**config.mk**
```make
export PLATFORM = ihp-sg13g2
export DESIGN_NAME = arbitro_enrutamiento_param
export DESIGN_NICKNAME = d
export VERILOG_FILES = /design/src/rtl/arbitro_enrutamiento_param.sv
export SDC_FILE = /design/constraint.sdc
export NUM_CORES = 1
export LEC_CHECK = 0
export BUFFER_PORTS_ARGS = -buffer_cell sg13g2_buf_2
export CAP_MARGIN = 0
export CORE_MARGIN = 35
export CORE_UTILIZATION = 35
export DETAILED_ROUTE_END_ITERATION = 10
export GPL_ROUTABILITY_DRIVEN = 0
export GPL_TIMING_DRIVEN = 0
export MAX_ROUTING_LAYER = Metal4
export REMOVE_ABC_BUFFERS = 1
export SLEW_MARGIN = 20
export SYNTH_ARGS = -nofsm -noshare
export SYNTH_HDL_FRONTEND = slang
export SYNTH_SLANG_ARGS = --single-unit
```
**constraint.sdc**
```tcl
create_clock -name clk -period 1.8 [get_ports clk]
set_input_delay 0.09 -clock clk [delete_from_list [all_inputs] [get_ports clk]]
set_output_delay 0.09 -clock clk [all_outputs]
set_load 0.03 [all_outputs]
```
**src/rtl/arbitro_enrutamiento_param.sv**
```systemverilog
// Arbiter/router between NUM_VC virtual-channel FIFOs and NUM_DEST destination FIFOs.
// Each cycle, at most one eligible VC is granted. Its head word is popped
// combinationally and pushed to the destination selected by the word's destination field.
// Out-of-range destinations are drained and counted in a saturating drop counter.
module arbitro_enrutamiento_param #(
  parameter int DATA_W     = 6,
  parameter int NUM_VC     = 2,
  parameter int NUM_DEST   = 2,
  parameter int DEST_LSB   = 4,
  parameter int ARB_MODE   = 0,
  parameter int PAUSE_MODE = 0
) (
  input  logic                         clk,
  input  logic                         reset_L,
  input  logic [NUM_VC*DATA_W-1:0]     vc_data,
  input  logic [NUM_VC-1:0]            vc_empty,
  output logic [NUM_VC-1:0]            vc_pop,
  input  logic [NUM_DEST-1:0]          d_pause,
  output logic [NUM_DEST*DATA_W-1:0]   d_data,
  output logic [NUM_DEST-1:0]          d_push,
  output logic [1:0]                   arb_state,
  output logic [7:0]                   drop_cnt
);

  localparam int DEST_W  = (NUM_DEST > 1) ? $clog2(NUM_DEST) : 1;
  localparam int PTR_W   = (NUM_VC > 1) ? $clog2(NUM_VC) : 1;
  localparam int PEXT_W  = 1 << DEST_W;

  typedef enum logic [1:0] {
    ST_RESET  = 2'd0,
    ST_IDLE   = 2'd1,
    ST_ACTIVE = 2'd2,
    ST_STALL  = 2'd3
  } state_t;

  state_t                       state_q, state_d;
  logic [PTR_W-1:0]             ptr_q, ptr_d;
  logic [7:0]                   drop_q, drop_d;
  logic [NUM_DEST-1:0]          push_q, push_d;
  logic [NUM_DEST*DATA_W-1:0]   data_q, data_d;

  logic                         run;
  logic [DATA_W-1:0]            vc_word [NUM_VC];
  logic [NUM_VC-1:0]            elig;
  logic [PEXT_W-1:0]            pause_ext;
  logic                         grant_valid;
  logic [PTR_W-1:0]             grant_idx;
  logic [DATA_W-1:0]            grant_word;
  logic [DEST_W-1:0]            grant_dst;
  logic                         grant_in_range;

  assign run = (state_q != ST_RESET);

  // Pause flags padded with zeros so unreachable destination codes read as "not paused";
  // that makes out-of-range words always eligible and they get drained.
  assign pause_ext = PEXT_W'(d_pause);

  genvar gi;
  generate
    for (gi = 0; gi < NUM_VC; gi++) begin : g_vc
      assign vc_word[gi] = vc_data[gi*DATA_W +: DATA_W];
      if (PAUSE_MODE == 0) begin : g_pause_all
        assign elig[gi] = run && !vc_empty[gi] && !(|pause_ext);
      end else begin : g_pause_dst
        logic [DEST_W-1:0] dst;
        assign dst      = vc_word[gi][DEST_LSB +: DEST_W];
        assign elig[gi] = run && !vc_empty[gi] && !pause_ext[dst];
      end
    end
  endgenerate

  // Grant selection: scan from index 0 (fixed) or from the RR pointer (round robin).
  always_comb begin
    logic [PTR_W-1:0] idx;
    grant_valid = 1'b0;
    grant_idx   = '0;
    idx         = '0;
    for (int k = 0; k < NUM_VC; k++) begin
      idx = (ARB_MODE != 0) ? PTR_W'((int'(ptr_q) + k) % NUM_VC) : PTR_W'(k);
      if (!grant_valid && elig[idx]) begin
        grant_valid = 1'b1;
        grant_idx   = idx;
      end
    end
  end

  assign grant_word     = vc_word[grant_idx];
  assign grant_dst      = grant_word[DEST_LSB +: DEST_W];
  assign grant_in_range = (int'(grant_dst) < NUM_DEST);

  // Pop strobe is combinational so the FIFO advances in the same cycle as the grant.
  assign vc_pop = (reset_L && grant_valid) ? (NUM_VC'(1) << grant_idx) : '0;

  // Next-state computation: FSM, RR pointer, push lanes and drop counter.
  always_comb begin
    state_d = state_q;
    ptr_d   = ptr_q;
    drop_d  = drop_q;
    push_d  = '0;
    data_d  = data_q;
    if (state_q == ST_RESET) begin
      state_d = ST_IDLE;
    end else if (grant_valid) begin
      state_d = ST_ACTIVE;
      ptr_d   = (grant_idx == PTR_W'(NUM_VC - 1)) ? '0 : grant_idx + PTR_W'(1);
      if (grant_in_range) begin
        data_d[int'(grant_dst)*DATA_W +: DATA_W] = grant_word;
        push_d[grant_dst]                        = 1'b1;
      end else if (drop_q != 8'hFF) begin
        drop_d = drop_q + 8'd1;
      end
    end else if (|(~vc_empty)) begin
      state_d = ST_STALL;
    end else begin
      state_d = ST_IDLE;
    end
  end

  // All state registers; reset clears pending pushes so nothing partial reaches a destination.
  always_ff @(posedge clk) begin
    if (!reset_L) begin
      state_q <= ST_RESET;
      ptr_q   <= '0;
      drop_q  <= '0;
      push_q  <= '0;
      data_q  <= '0;
    end else begin
      state_q <= state_d;
      ptr_q   <= ptr_d;
      drop_q  <= drop_d;
      push_q  <= push_d;
      data_q  <= data_d;
    end
  end

  assign d_data    = data_q;
  assign d_push    = push_q;
  assign arb_state = state_q;
  assign drop_cnt  = drop_q;

endmodule

```
# After elaboration in Yosys (flattened, before gate mapping)
# Cells that the tools add are included.
# op_classes
add_sub_neg,1
n_mul,1
div_mod_pow,0
magnitude_cmp,3
n_eq_ne,0
n_shift,3
n_mux,13
bitwise,5
n_reduce_logical,18
# ops
operator,count
$neg A4 Y33,1
$shift A6 B33 Y12 const A,1
$shiftx A6 B33 Y12,1
$mux W6,3
$bwmux W12,1
$logic_and A1 B1 Y1,7
$mux W2,3
$reduce_or A2 Y1,3
$mux W1,5
$logic_not A1 Y1,4
$mul A1 B2 Y3 const B,1
$not A1 Y1,3
$reduce_or A3 Y1,1
$ge A2 B2 Y1 const B,1
$logic_not A2 Y1,1
$lt A1 B2 Y1 const B,1
$not A1 Y2,1
$not A2 Y2,1
$reduce_and A2 Y1,1
$reduce_bool A2 Y1,1
$shl A1 B1 Y2 const A,1
$demux W1 S1,1
$ge A1 B1 Y1 const B,1
# totals
reg_bits,16
latch_bits,0
ramBits,0
mem_bits_ro,0
inputBits,18
out_inout_bits,26
elab_cells,48
mem_count,0

# Logic depth before layout (Yosys ltp)
# Gate-level depths: netlist (run 1).
# depth
word_depth,15
mapped_depth,5
mapped_depth_nobuf,4

# Least setup slack after synthesis (run 1)
# Ideal clock, no wire load.
# synth_timing
path_kind,reg2out
startpoint,register state_q[0] (netlist: arb_state[0])
endpoint,output port vc_pop[1]
arrival_ps,818
required_ps,1710
setup_slack_ps,892
stages_incl_launch_ff,5
path_buffers,0
cell_sequence,dfrbpq_1 -> or2_1 -> and2_1 -> nand2_1 -> nor2b_1
# synth_between
elab_chain_cells,9
elab_cells_between_ends,13
cone_classes,shift (1); mux (4); reduce/logical (8)
# synth_lines
element,line_no,source
"start, declared",36,"state_t state_q, state_d;"
"start signal, assigned",128,state_q <= state_d;
$reduce_bool A2 Y1 (*),52,assign run = (state_q != ST_RESET);
$logic_and A1 B1 Y1 (2 in a row),63,assign elig[gi] = run && !vc_empty[gi] && !(|pause_ext);
$mux W1,80,if (!grant_valid && elig[idx]) begin
$logic_not A1 Y1,80,
$logic_and A1 B1 Y1,80,
$mux W1,80,
$shl A1 B1 Y2 or $logic_and A1 B1 Y1 (tied branches),92,assign vc_pop = (reset_L && grant_valid) ? (NUM_VC'(1) << grant_idx) : '0;
$mux W2 (*),92,
"end, declared",17,"output logic [NUM_VC-1:0] vc_pop,"
# Mark *: on every way between the ends. The rest lies on a longest branch, timed or not.

# Worst setup path after layout (run 1)
# layout_timing
startpoint,register state_q[0] (netlist: arb_state[0])
endpoint,output port vc_pop[0]
# Same word-level chain as after synthesis.

==> results of run 1 <==
[how the worst max path moves through the flow]
stage / end / startpoint / slack [ps]
after floorplan: d_data[0] / arb_state[0] / 830
after global placement: d_data[11] / vc_empty[0] / 630
after detailed placement: d_data[9] / vc_empty[0] / 590
after CTS: vc_pop[1] / arb_state[0] / 750
after global routing: vc_pop[0] / arb_state[0] / 670
final: vc_pop[0] / arb_state[0] / 770
[layer usage]
metal / wire, um / global-route usage (%) / part of all wire (%)
Metal3: 2060 / 5.84 / 52
Metal5: 0 / - / 0
Metal4: 15 / 0 / 0.38
Metal2: 1920 / 6.65 / 48
[cell usage in the layout, fill, tap and decap left out]
cell       n
a22oi_1    1
nand2b_2   1
nand2_1    8
dfrbpq_1  15
nand3_1    5
nand2b_1   1
and4_1     1
tielo      9
a21oi_1    2
o21ai_1   16
mux2_2     5
nor2_1     3
nor2b_1    1
buf_2     39
buf_1      4
nor2b_2    1
nand4_1    1
inv_1      4
tiehi     15
or2_1      1
and2_1     6
and3_1     1
[area by class of cell]
| type | instances | area share (%) |
|---|---|---|
| flip-flops and latches | 15 | 39.5 |
| tie cells | 24 | 9.37 |
| repair buffers | 38 | 18.1 |
| multi-input cells | 54 | 29.4 |
| clock inverters | 1 | 0.293 |
| inverters | 3 | 0.878 |
| clock buffers | 5 | 2.44 |
[power by group through the flow]
stage          clock, mW  combinational (mW)  sequential, mW
2_1_floorplan          0              0.0419           0.479
4_1_cts            0.138              0.0858           0.463
5_1_grt            0.149              0.0956           0.463
3_3_place_gp           0              0.0823           0.470
3_5_place_dp           0              0.0855           0.470
6_report           0.136              0.0870           0.463
[through the flow]
| step | area, um2 | cells |
|---|---|---|
| after CTS | 1860 | 140 |
| after detailed placement | 1810 | 134 |
| after global placement | 1780 | 130 |
| final | 1860 | 140 |
| after floorplan | 1470 | 96 |
| after global routing | 1860 | 140 |
[flip-flops by register name (all words and copies together), names as in the netlist]
name       flops
d_data        11
arb_state      2
d_push         2
[worst max-delay path, cell delays in order, from the launching register on]
cell and delay [ps]:
dfrbpq_1 190, or2_1 110, and2_1 150, nand2_1 100, nor2_1 70, buf_2 130
[cell usage after synthesis]
cell type,instances,share of area [%]
nand2b_2,1,1.0
nor2_1,3,1.6
nand4_1,1,0.78
tielo,1,0.52
nor2b_1,1,0.65
o21ai_1,16,10
and4_1,1,1.0
inv_1,3,1.2
nand2_1,8,4.2
a22oi_1,1,0.78
or2_1,1,0.65
buf_1,12,6.2
dfrbpq_1,15,53
and3_1,1,0.91
nor2b_2,1,0.91
mux2_2,5,7.1
nand3_1,5,3.2
a21oi_1,2,1.3
nand2b_1,1,0.65
tiehi,1,0.52
and2_1,6,3.9
[cells by family (layout without fill, tap and decap cells)]
family          count (synthesis)  in the layout
simple gates                   30             30
compound gates                 19             19
other cells                     2             24
buf+inv                        15             47
mux                             5              5
flops                          15             15
==> summary.md, run 1 <==
| Metric | Value |
|---|---|
| Post-synthesis register bit count | 15 |
| Number of global-route vias before repair | 741 |
| Complex-gate fraction of the synthesized area | 12.4% |
| IO Port Bufs | 34 |
| CTS Buf Count | 5 |
| Antenna violations before repair | 0 |
| Synth-to-layout area growth | 32.9% |
| CP max FO | 4 |
| Xor and xnor area share after synthesis | 0% |
| Clock power frac | 19.8% |
| GR Overflow Total | 0 |
| FF/Latch Area | 735 um2 |
| Maximum Capacitance Violations | 0 |
| Cells after synthesis | 86 |
| End of the worst hold path | arb_state[0] |
| DRC marker count from the first detailed-route iteration | 24 |
| Multi-input gate area | 546 um2 |
| Setup slack, reg-to-reg | 850 ps |
| Setup Buffers After CTS | 0 |
| Share of cells above drive strength 1 | 32.9% |
| Critical path arrival | 940 ps |
| Fin util | 52.2% |
| Crit path time final | 1030 ps |
| First-pass GRT wire length | 5650 um |
| Internal power | 0.549 mW |
| Post-synthesis mux area share | 7.13% |
| R2R Path End | d_data[5] |
| Maximum vdd drop | 0.00450 V |
| Simple-Gate Fraction of Synth Area | 19.5% |
| Htree depth | 2 |
| Core Footprint | 0.00357 mm2 |
| Die Wd | 133 um |
| Switching pwr | 0.137 mW |
| DR pass1 iterations | 4 |
| CTS root buffer | buf_2 |
| Final WS setup | 774 ps |
| Wirelength, routed | 4000 um |
| Final period util | 57.0% |
| Count of final setup violators | 0 |
| Syn Area/Cell | 16.3 um2 |
| Tap cells | 0 |
| Worst hold slack | 118 ps |
| Clock Skews | 2.99 ps |
| CTS tree | built |
| Power, Total | 0.686 mW |
| Max-fanout violation count | 0 |
| FP Rows | 15 |
| PostCTS Resize Cnt | 0 |
| Unrepaired setup endpoints after global routing | false |
| P_leak | 113 nW |
| Largest net degree at the start of global routing | 9 |
| Slew headroom | 86.5% |
| Crit end category | output pin |
| Worst-path clk slew | 50 ps |
| Setup TNS | 0 ps |
| Flop pwr share | 67.5% |
| Nets@finish | 159 |
| YS warnings | 1 |
| Filler Cell Count | 219 |
| Vias | 690 |
| Distinct cell type count after synthesis | 21 |
| Comb power frac | 12.7% |
| Tot GR Track Use | 4.29% |
| Outcome | finished clean |
| Sw frac | 20.0% |
| Min-Delay Path Class | in2reg |
| Deepest clock path buffer count | 2 |
| Actual slew at the worst max-slew pin | 338 ps |
| Main combinational cell family by area after synthesis | simple AND/OR/NAND/NOR gates |
| Worst slack at placement | 588 ps |
| FF-to-FF Start | arb_state[0] |
| Die Y | 133 um |
| Via/cell ratio | 4.93 |
| Worst R2R Path Depth | 5 |
| DR DRC count | 0 |
| Routed len/inst | 28.6 um |
| Kind of critical path | reg2out |
| Initial core utilization | 39.2% |
| Slew Limit Fails | 0 |
| # diodes | 0 |
| Hold Crit Start | vc_empty[1] |
| Pwr Density | 369 mW/mm2 |
| WP data required | 1710 ps |
| Clock Latency Late Sink | 190 ps |
| Synth Cell Area | 0.00140 mm2 |
| Die Area | 0.0177 mm2 |
| Sink Count | 15 |
| Sequential-to-total area share from yosys stat | 52.5% |
| Cell count of the worst hold path | 3 |
| Worst Setup Start Kind | flop |
| Final number of hold-violating endpoints | 0 |
| Cts hold-fix bufs | 0 |
| I/O pin total | 44 |
| F_max | 0.975 GHz |
| Antenna-violating nets left | 0 |
| Hpwl dp | 3370 um |
Note: power is estimated with default switching activity, not from simulation.
==> inputs of run 2 (changes only) <==
--- a/config.mk
+++ b/config.mk
@@ -5,6 +5,7 @@
 export SDC_FILE = /design/constraint.sdc
 export NUM_CORES = 1
 export LEC_CHECK = 0
+export ABC_AREA = 1
 export BUFFER_PORTS_ARGS = -buffer_cell sg13g2_buf_2
 export CAP_MARGIN = 0
 export CORE_MARGIN = 35
==> constraint.sdc (replaced) <==
create_clock -name clk -period 0.8 [get_ports clk]
set_input_delay 0.04 -clock clk [delete_from_list [all_inputs] [get_ports clk]]
set_output_delay 0.04 -clock clk [all_outputs]
set_load 0.03 [all_outputs]
==> summary.md, run 2 <==
| Metric | Value |
|---|---|
| Worst hold slack | 17.3 ps (was 118 ps) |
| Worst Setup Start Kind | flop (unchanged) |
| Ys flop type | dfrbpq_1 (unchanged) |
| Sequential-to-total area share from yosys stat | 44.5% (was 52.5%) |
| Synth area leader | dfrbpq_1 (unchanged) |
| Share of cells above drive strength 1 | 36.3% (was 32.9%) |
| Slew Limit Fails | 0 (unchanged) |
| Tap cells | 0 (unchanged) |
| Worst slack at placement | -372 ps (was 588 ps) |
| Critical path arrival | 1050 ps (was 940 ps) |
| Final WS setup | -180 ps (was 774 ps) |
| Max-fanout violation count | 0 (unchanged) |
| CP max FO | 5 (was 4) |
| Cts hold-fix bufs | 0 (unchanged) |
| Crit end category | flop (was output pin) |
| Design area | 0.00231 mm2 (was 0.00186 mm2) |
| Clock Latency Late Sink | 190 ps (about the same) |
| Synth Cell Area | 0.00165 mm2 (was 0.00140 mm2) |
| Simple-Gate Fraction of Synth Area | 40.8% (was 19.5%) |
| Final number of hold-violating endpoints | 0 (unchanged) |
| Deepest clock path buffer count | 2 (unchanged) |
| Most frequent cell after synthesis | nand2_1 (was o21ai_1) |
| Nets@finish | 212 (was 159) |
| Unrepaired setup endpoints after global routing | true (was false) |
| GR Overflow Total | 0 (unchanged) |
| List of most frequent post-synthesis cells | 21 x nand2_1, 18 x inv_1, 18 x nand3_1 (was 16 x o21ai_1, 15 x dfrbpq_1, 12 x buf_1) |
| Core Footprint | 0.00441 mm2 (was 0.00357 mm2) |
| Hpwl dp | 3550 um (was 3370 um) |
| Commonest non-fill, non-tap cell in the layout | buf_2 (unchanged) |
| Filler Cell Count | 265 (was 219) |
| CTS root buffer | buf_2 (unchanged) |
| Via/cell ratio | 4.53 (was 4.93) |
| Outcome | finished with violations (was finished clean) |
| Tot GR Track Use | 4.50% (was 4.29%) |
| Cells after DPL | 173 (was 134) |
| Most frequent cells in the layout | 40 x buf_2, 21 x nand2_1, 18 x inv_1, 18 x nand3_1, 15 x tiehi (was 39 x buf_2, 16 x o21ai_1, 15 x dfrbpq_1, 15 x tiehi, 9 x tielo) |
| P_leak | 142 nW (was 113 nW) |
| Non-filler cells, final | 193 (was 140) |
| Post-synthesis mux area share | 0% (was 7.13%) |
| Setup TNS | -2360 ps (was 0 ps) |
| Min-Delay Path Class | in2reg (unchanged) |
| Htree depth | 2 (unchanged) |
| DRC marker count from the first detailed-route iteration | 26 (was 24) |
| Clock Skews | 7.62 ps (was 2.99 ps) |
| Vias | 875 (was 690) |
| YS warnings | 1 (unchanged) |
| Sink Count | 15 (unchanged) |
| Die Y | 139 um (was 133 um) |
| Crit path time final | 980 ps |
| Pwr Density | 705 mW/mm2 (was 369 mW/mm2) |
| Worst-path clk slew | 60 ps (was 50 ps) |
| Initial core utilization | 37.5% (was 39.2%) |
| CTS Buf Count | 5 (unchanged) |
| Complex-gate fraction of the synthesized area | 0.549% (was 12.4%) |
| Actual slew at the worst max-slew pin | 196 ps (was 338 ps) |
| Final period util | 122% |
| # diodes | 0 (unchanged) |
| Slew headroom | 92.2% (was 86.5%) |
| Antenna violations before repair | 0 (unchanged) |
| Main combinational cell family by area after synthesis | simple AND/OR/NAND/NOR gates (unchanged) |
| Largest register FFs | 11 (unchanged) |
| DR DRC count | 0 (unchanged) |
| WP data required | 870 ps (was 1710 ps) |
| Number of global-route vias before repair | 955 (was 741) |
| CTS tree | built (unchanged) |
| Die Wd | 139 um (was 133 um) |
| Largest net degree at the start of global routing | 9 (unchanged) |
| Count of final setup violators | 15 (was 0) |
| DR pass1 iterations | 3 (was 4) |
| Maximum Capacitance Violations | 0 (unchanged) |
| Placed Area | 0.00203 mm2 (was 0.00181 mm2) |
| Routed len/inst | 23.2 um (was 28.6 um) |
| Synth top area share | 44.5% (was 52.5%) |
| Wirelength, routed | 4470 um (was 4000 um) |
| Xor and xnor area share after synthesis | 0% (unchanged) |
| IO Port Bufs | 34 (unchanged) |
| FP Rows | 17 (was 15) |
| Cells after synthesis | 126 (was 86) |
| First-pass GRT wire length | 6650 um (was 5650 um) |
| Syn Area/Cell | 13.1 um2 (was 16.3 um2) |
| Distinct cell type count after synthesis | 18 (was 21) |
| Maximum vdd drop | 0.00447 V (was 0.00450 V) |
| I/O pin total | 44 (unchanged) |
| Top area cells in the synthesized netlist | dfrbpq_1 44%, nand3_1 9.9%, nand2_1 9.2%, inv_1 5.9%, nand2b_1 5.5% (was dfrbpq_1 53%, o21ai_1 10%, mux2_2 7.1%, buf_1 6.2%, nand2_1 4.2%) |
| Synth-to-layout area growth | 39.7% (was 32.9%) |
| Kind of critical path | reg2reg (was reg2out) |
| Power, Total | 1.63 mW (was 0.686 mW) |
| Antenna-violating nets left | 0 (unchanged) |
| F_max | 1.02 GHz |
| Die Area | 0.0192 mm2 (was 0.0177 mm2) |
| Post-synthesis register bit count | 15 (unchanged) |
| Violated checks | negative setup slack |
| Fin util | 52.4% (was 52.2%) |
[run 2: logic make-up after synthesis]
kind of cell,Yosys count
AND/OR/NAND/NOR,77
buffers and inverters,31
other,2
AO/OA/AOI/OAI,1
flip-flops,15
[run 2: area by class of cell]
cell class | instances | area, um2 | area share (%)
sequential | 15 | 738 | 32.0
multi-input combinational | 78 | 722 | 31.3
timing repair buffer | 51 | 513 | 22.2
tie | 24 | 174 | 7.54
inverter | 19 | 111 | 4.79
clock buffer | 5 | 45.4 | 1.96
clock inverter | 1 | 5.44 | 0.236
[run 2: routing by layer]
metal	vias to the layer above	routed length [um]	track usage, %
Metal5	-	0	-
Metal2	367	2510	7.92
Metal3	18	1780	5.09
Metal4	0	172	0.342
Metal1	490	-	-
[run 2: report_power, final]
part / switching (mW) / total (mW) / internal (mW)
logic: 0.161 / 0.271 / 0.110
registers: 0.00798 / 1.05 / 1.05
clock network: 0.176 / 0.304 / 0.127
[run 2: worst paths after layout]
kind	start	end	slack (ps)	depth (start not counted)
max reg2reg	arb_state[0]	d_data[2]	-180	10
max	arb_state[0]	d_data[2]	-180	10
min reg2reg	d_data[10]	d_data[10]	310	2
min	reset_L	d_data[7]	20	3
[run 2: timing repair]
item	in CTS	in global routing
pin swaps	6	3
setup buffers	14	1
gates resized for setup	11	11
setup endpoints to repair	16	15
[run 2: worst max-delay path, stage by stage (launching register included)]
cell	delay [ps]
dfrbpq_2	200
nor2_2	50
inv_1	30
nand3_1	90
buf_4	110
nand2b_2	30
nand2_2	90
buf_1	100
nand3_1	40
nand2_1	60
nor2b_2	50
==> inputs of run 3 (changes only) <==
--- a/config.mk
+++ b/config.mk
@@ -7,14 +7,16 @@
 export LEC_CHECK = 0
 export ABC_AREA = 1
 export BUFFER_PORTS_ARGS = -buffer_cell sg13g2_buf_2
-export CAP_MARGIN = 0
-export CORE_MARGIN = 35
-export CORE_UTILIZATION = 35
+export CAP_MARGIN = 40
+export CORE_AREA = 35 35 98 101
 export DETAILED_ROUTE_END_ITERATION = 10
+export DIE_AREA = 0 0 133 136
 export GPL_ROUTABILITY_DRIVEN = 0
 export GPL_TIMING_DRIVEN = 0
 export MAX_ROUTING_LAYER = Metal4
+export PLACE_DENSITY = 0.74
 export REMOVE_ABC_BUFFERS = 1
+export SKIP_LAST_GASP = 1
 export SLEW_MARGIN = 20
 export SYNTH_ARGS = -nofsm -noshare
 export SYNTH_HDL_FRONTEND = slang
==> summary.md, run 3 (synthesis results as in run 2) <==
| Metric | Value |
|---|---|
| Outcome | finished with violations (unchanged) |
| Violated checks | negative setup slack (unchanged) |
| Largest register FFs | 11 (unchanged) |
| Antenna-violating nets left | 0 (unchanged) |
| I/O pin total | 44 (unchanged) |
| DRC marker count from the first detailed-route iteration | 33 (was 26) |
| Non-filler cells, final | 194 (was 193) |
| Synth-to-layout area growth | 40.6% (was 39.7%) |
| Family with the most delay on the worst path | buffers and inverters (was simple AND/OR/NAND/NOR gates) |
| Critical path arrival | 940 ps (was 1050 ps) |
| Unrepaired setup endpoints after global routing | true (unchanged) |
| Metal4 wire length | 15 um (was 172 um) |
| Final period util | 123% (was 122%) |
| FP Rows | 16 (was 17) |
| GR Overflow Total | 0 (unchanged) |
| Sink Count | 15 (unchanged) |
| IO Port Bufs | 34 (unchanged) |
| Worst path buffer plus inverter count | 5 (was 3) |
| Pwr Density | 695 mW/mm2 (was 705 mW/mm2) |
| Die Y | 136 um (was 139 um) |
| Crit path time final | 984 ps (was 980 ps) |
| DR WL Metal3 | 1680 um (was 1780 um) |
| Largest net degree at the start of global routing | 9 (unchanged) |
| CTS root buffer | buf_2 (unchanged) |
| Die Wd | 133 um (was 139 um) |
| Worst-path clk slew | 50 ps (was 60 ps) |
| Cts hold-fix bufs | 0 (unchanged) |
| Most frequent cells in the layout | 43 x buf_2, 20 x nand2_1, 19 x inv_1 (was 40 x buf_2, 21 x nand2_1, 18 x inv_1, 18 x nand3_1, 15 x tiehi) |
| Min-Delay Path Class | in2reg (unchanged) |
| Final number of hold-violating endpoints | 0 (unchanged) |
| Worst Setup Start Kind | flop (unchanged) |
| P_leak | 105 nW (was 142 nW) |
| Final WS setup | -184 ps (was -180 ps) |
| Actual slew at the worst max-slew pin | 194 ps (was 196 ps) |
| Core Footprint | 0.00380 mm2 (was 0.00441 mm2) |
| Tap cells | 0 (unchanged) |
| Count of final setup violators | 15 (unchanged) |
| Worst R2R Path Depth | 8 (was 10) |
| Worst hold slack | 39.4 ps (was 17.3 ps) |
| Slew headroom | 92.3% (was 92.2%) |
| Wirelength, routed | 4510 um (was 4470 um) |
| Via/cell ratio | 4.47 (was 4.53) |
| WP data required | 760 ps (was 870 ps) |
| # diodes | 0 (unchanged) |
| Share of cells above drive strength 1 | 37.6% (was 36.3%) |
| Cell count of the worst hold path | 3 (unchanged) |
| Clock Latency Late Sink | 180 ps (was 190 ps) |
| CP cell instances | nor2_2 -> inv_1 -> nand3_1 -> buf_4 -> buf_2 -> buf_8 -> nor2_2 -> buf_8 (was nor2_2 -> inv_1 -> nand3_1 -> buf_4 -> nand2b_2 -> nand2_2 -> buf_1 -> nand3_1 -> nand2_1 -> nor2b_2) |
| Clock Skews | 4.00 ps (was 7.62 ps) |
| CTS tree | built (unchanged) |
| Kind of critical path | reg2out (was reg2reg) |
| Max-fanout violation count | 0 (unchanged) |
| WL Metal2 | 2810 um (was 2510 um) |
| Initial core utilization | 43.5% (was 37.5%) |
| Nets@finish | 213 (was 212) |
| Maximum vdd drop | 0.00557 V (was 0.00447 V) |
| Deepest clock path buffer count | 2 (unchanged) |
| CTS Buf Count | 5 (unchanged) |
| Htree depth | 2 (unchanged) |
| Power, Total | 1.62 mW (was 1.63 mW) |
| Vias | 868 (was 875) |
| CP max-delay cell | dfrbpq_2 (unchanged) |
| Worst path depth | 8 (was 10) |
| DR DRC count | 0 (unchanged) |
| Number of global-route vias before repair | 886 (was 955) |
| CP peak stage delay | 200 ps (about the same) |
| Hpwl dp | 3720 um (was 3550 um) |
| Routed len/inst | 23.2 um (about the same) |
| DR pass1 iterations | 4 (was 3) |
| CP max FO | 7 (was 5) |
| Antenna violations before repair | 0 (unchanged) |
| Tot GR Track Use | 4.73% (was 4.50%) |
| Crit end category | output pin (was flop) |
| Slew Limit Fails | 0 (unchanged) |
| F_max | 1.02 GHz (about the same) |
| Uppermost layer routed | Metal4 (unchanged) |
| First-pass GRT wire length | 6460 um (was 6650 um) |
| Commonest non-fill, non-tap cell in the layout | buf_2 (unchanged) |
| Cells after DPL | 173 (unchanged) |
| Maximum Capacitance Violations | 0 (unchanged) |
| Die Area | 0.0181 mm2 (was 0.0192 mm2) |
-- run 3: layout make-up --
type | count | area, um2
multi-input combinational | 78 | 726
clock inverter | 1 | 5.44
fill | 218 | 1480
tie | 24 | 174
clock buffer | 5 | 45.4
sequential | 15 | 738
timing repair buffer | 52 | 526
inverter | 19 | 109
-- run 3: metal layers --
metal | vias up | global-route usage (%)
Metal4 | 0 | 0
Metal3 | 4 | 4.79
Metal5 | - | -
Metal2 | 370 | 9.38
Metal1 | 494 | -
-- run 3: through the flow --
| step | setup slack, ps | utilization, % | instance area, um2 | TNS (ps) |
|---|---|---|---|---|
| 2_1_floorplan | -291 | - | 1700 | -3790 |
| 3_3_place_gp | -322 | 52.9 | 2010 | -3960 |
| 3_5_place_dp | -395 | 53.4 | 2030 | -4830 |
| 4_1_cts | -169 | 59.6 | 2270 | -2100 |
| 5_1_grt | -291 | 61.1 | 2320 | -3800 |
| 6_report | -184 | 61.1 | 2320 | -2340 |
-- run 3: power breakdown --
group | internal (mW) | total [mW] | switching (mW)
sequential | 1.05 | 1.06 | 0.00847
combinational | 0.110 | 0.273 | 0.163
clock | 0.127 | 0.287 | 0.160
-- run 3: worst paths after layout --
kind | slack, ps | end | startpoint
max | -180 | vc_pop[1] | arb_state[1]
min | 40 | d_data[11] | reset_L
max reg2reg | -180 | d_data[10] | arb_state[1]
min reg2reg | 310 | d_data[10] | d_data[10]
-- run 3: tightest hold or removal path, stage by stage --
cell and delay [ps]:
buf_2 70, nand2_1 50, nor2b_1 30
-- run 3: what timing repair did --
| item | 4_1_cts | 5_1_grt |
|---|---|---|
| pin swaps | 6 | 5 |
| endpoints found under the setup margin | 16 | 15 |
| resized for setup | 13 | 12 |
| setup buffers | 14 | 1 |
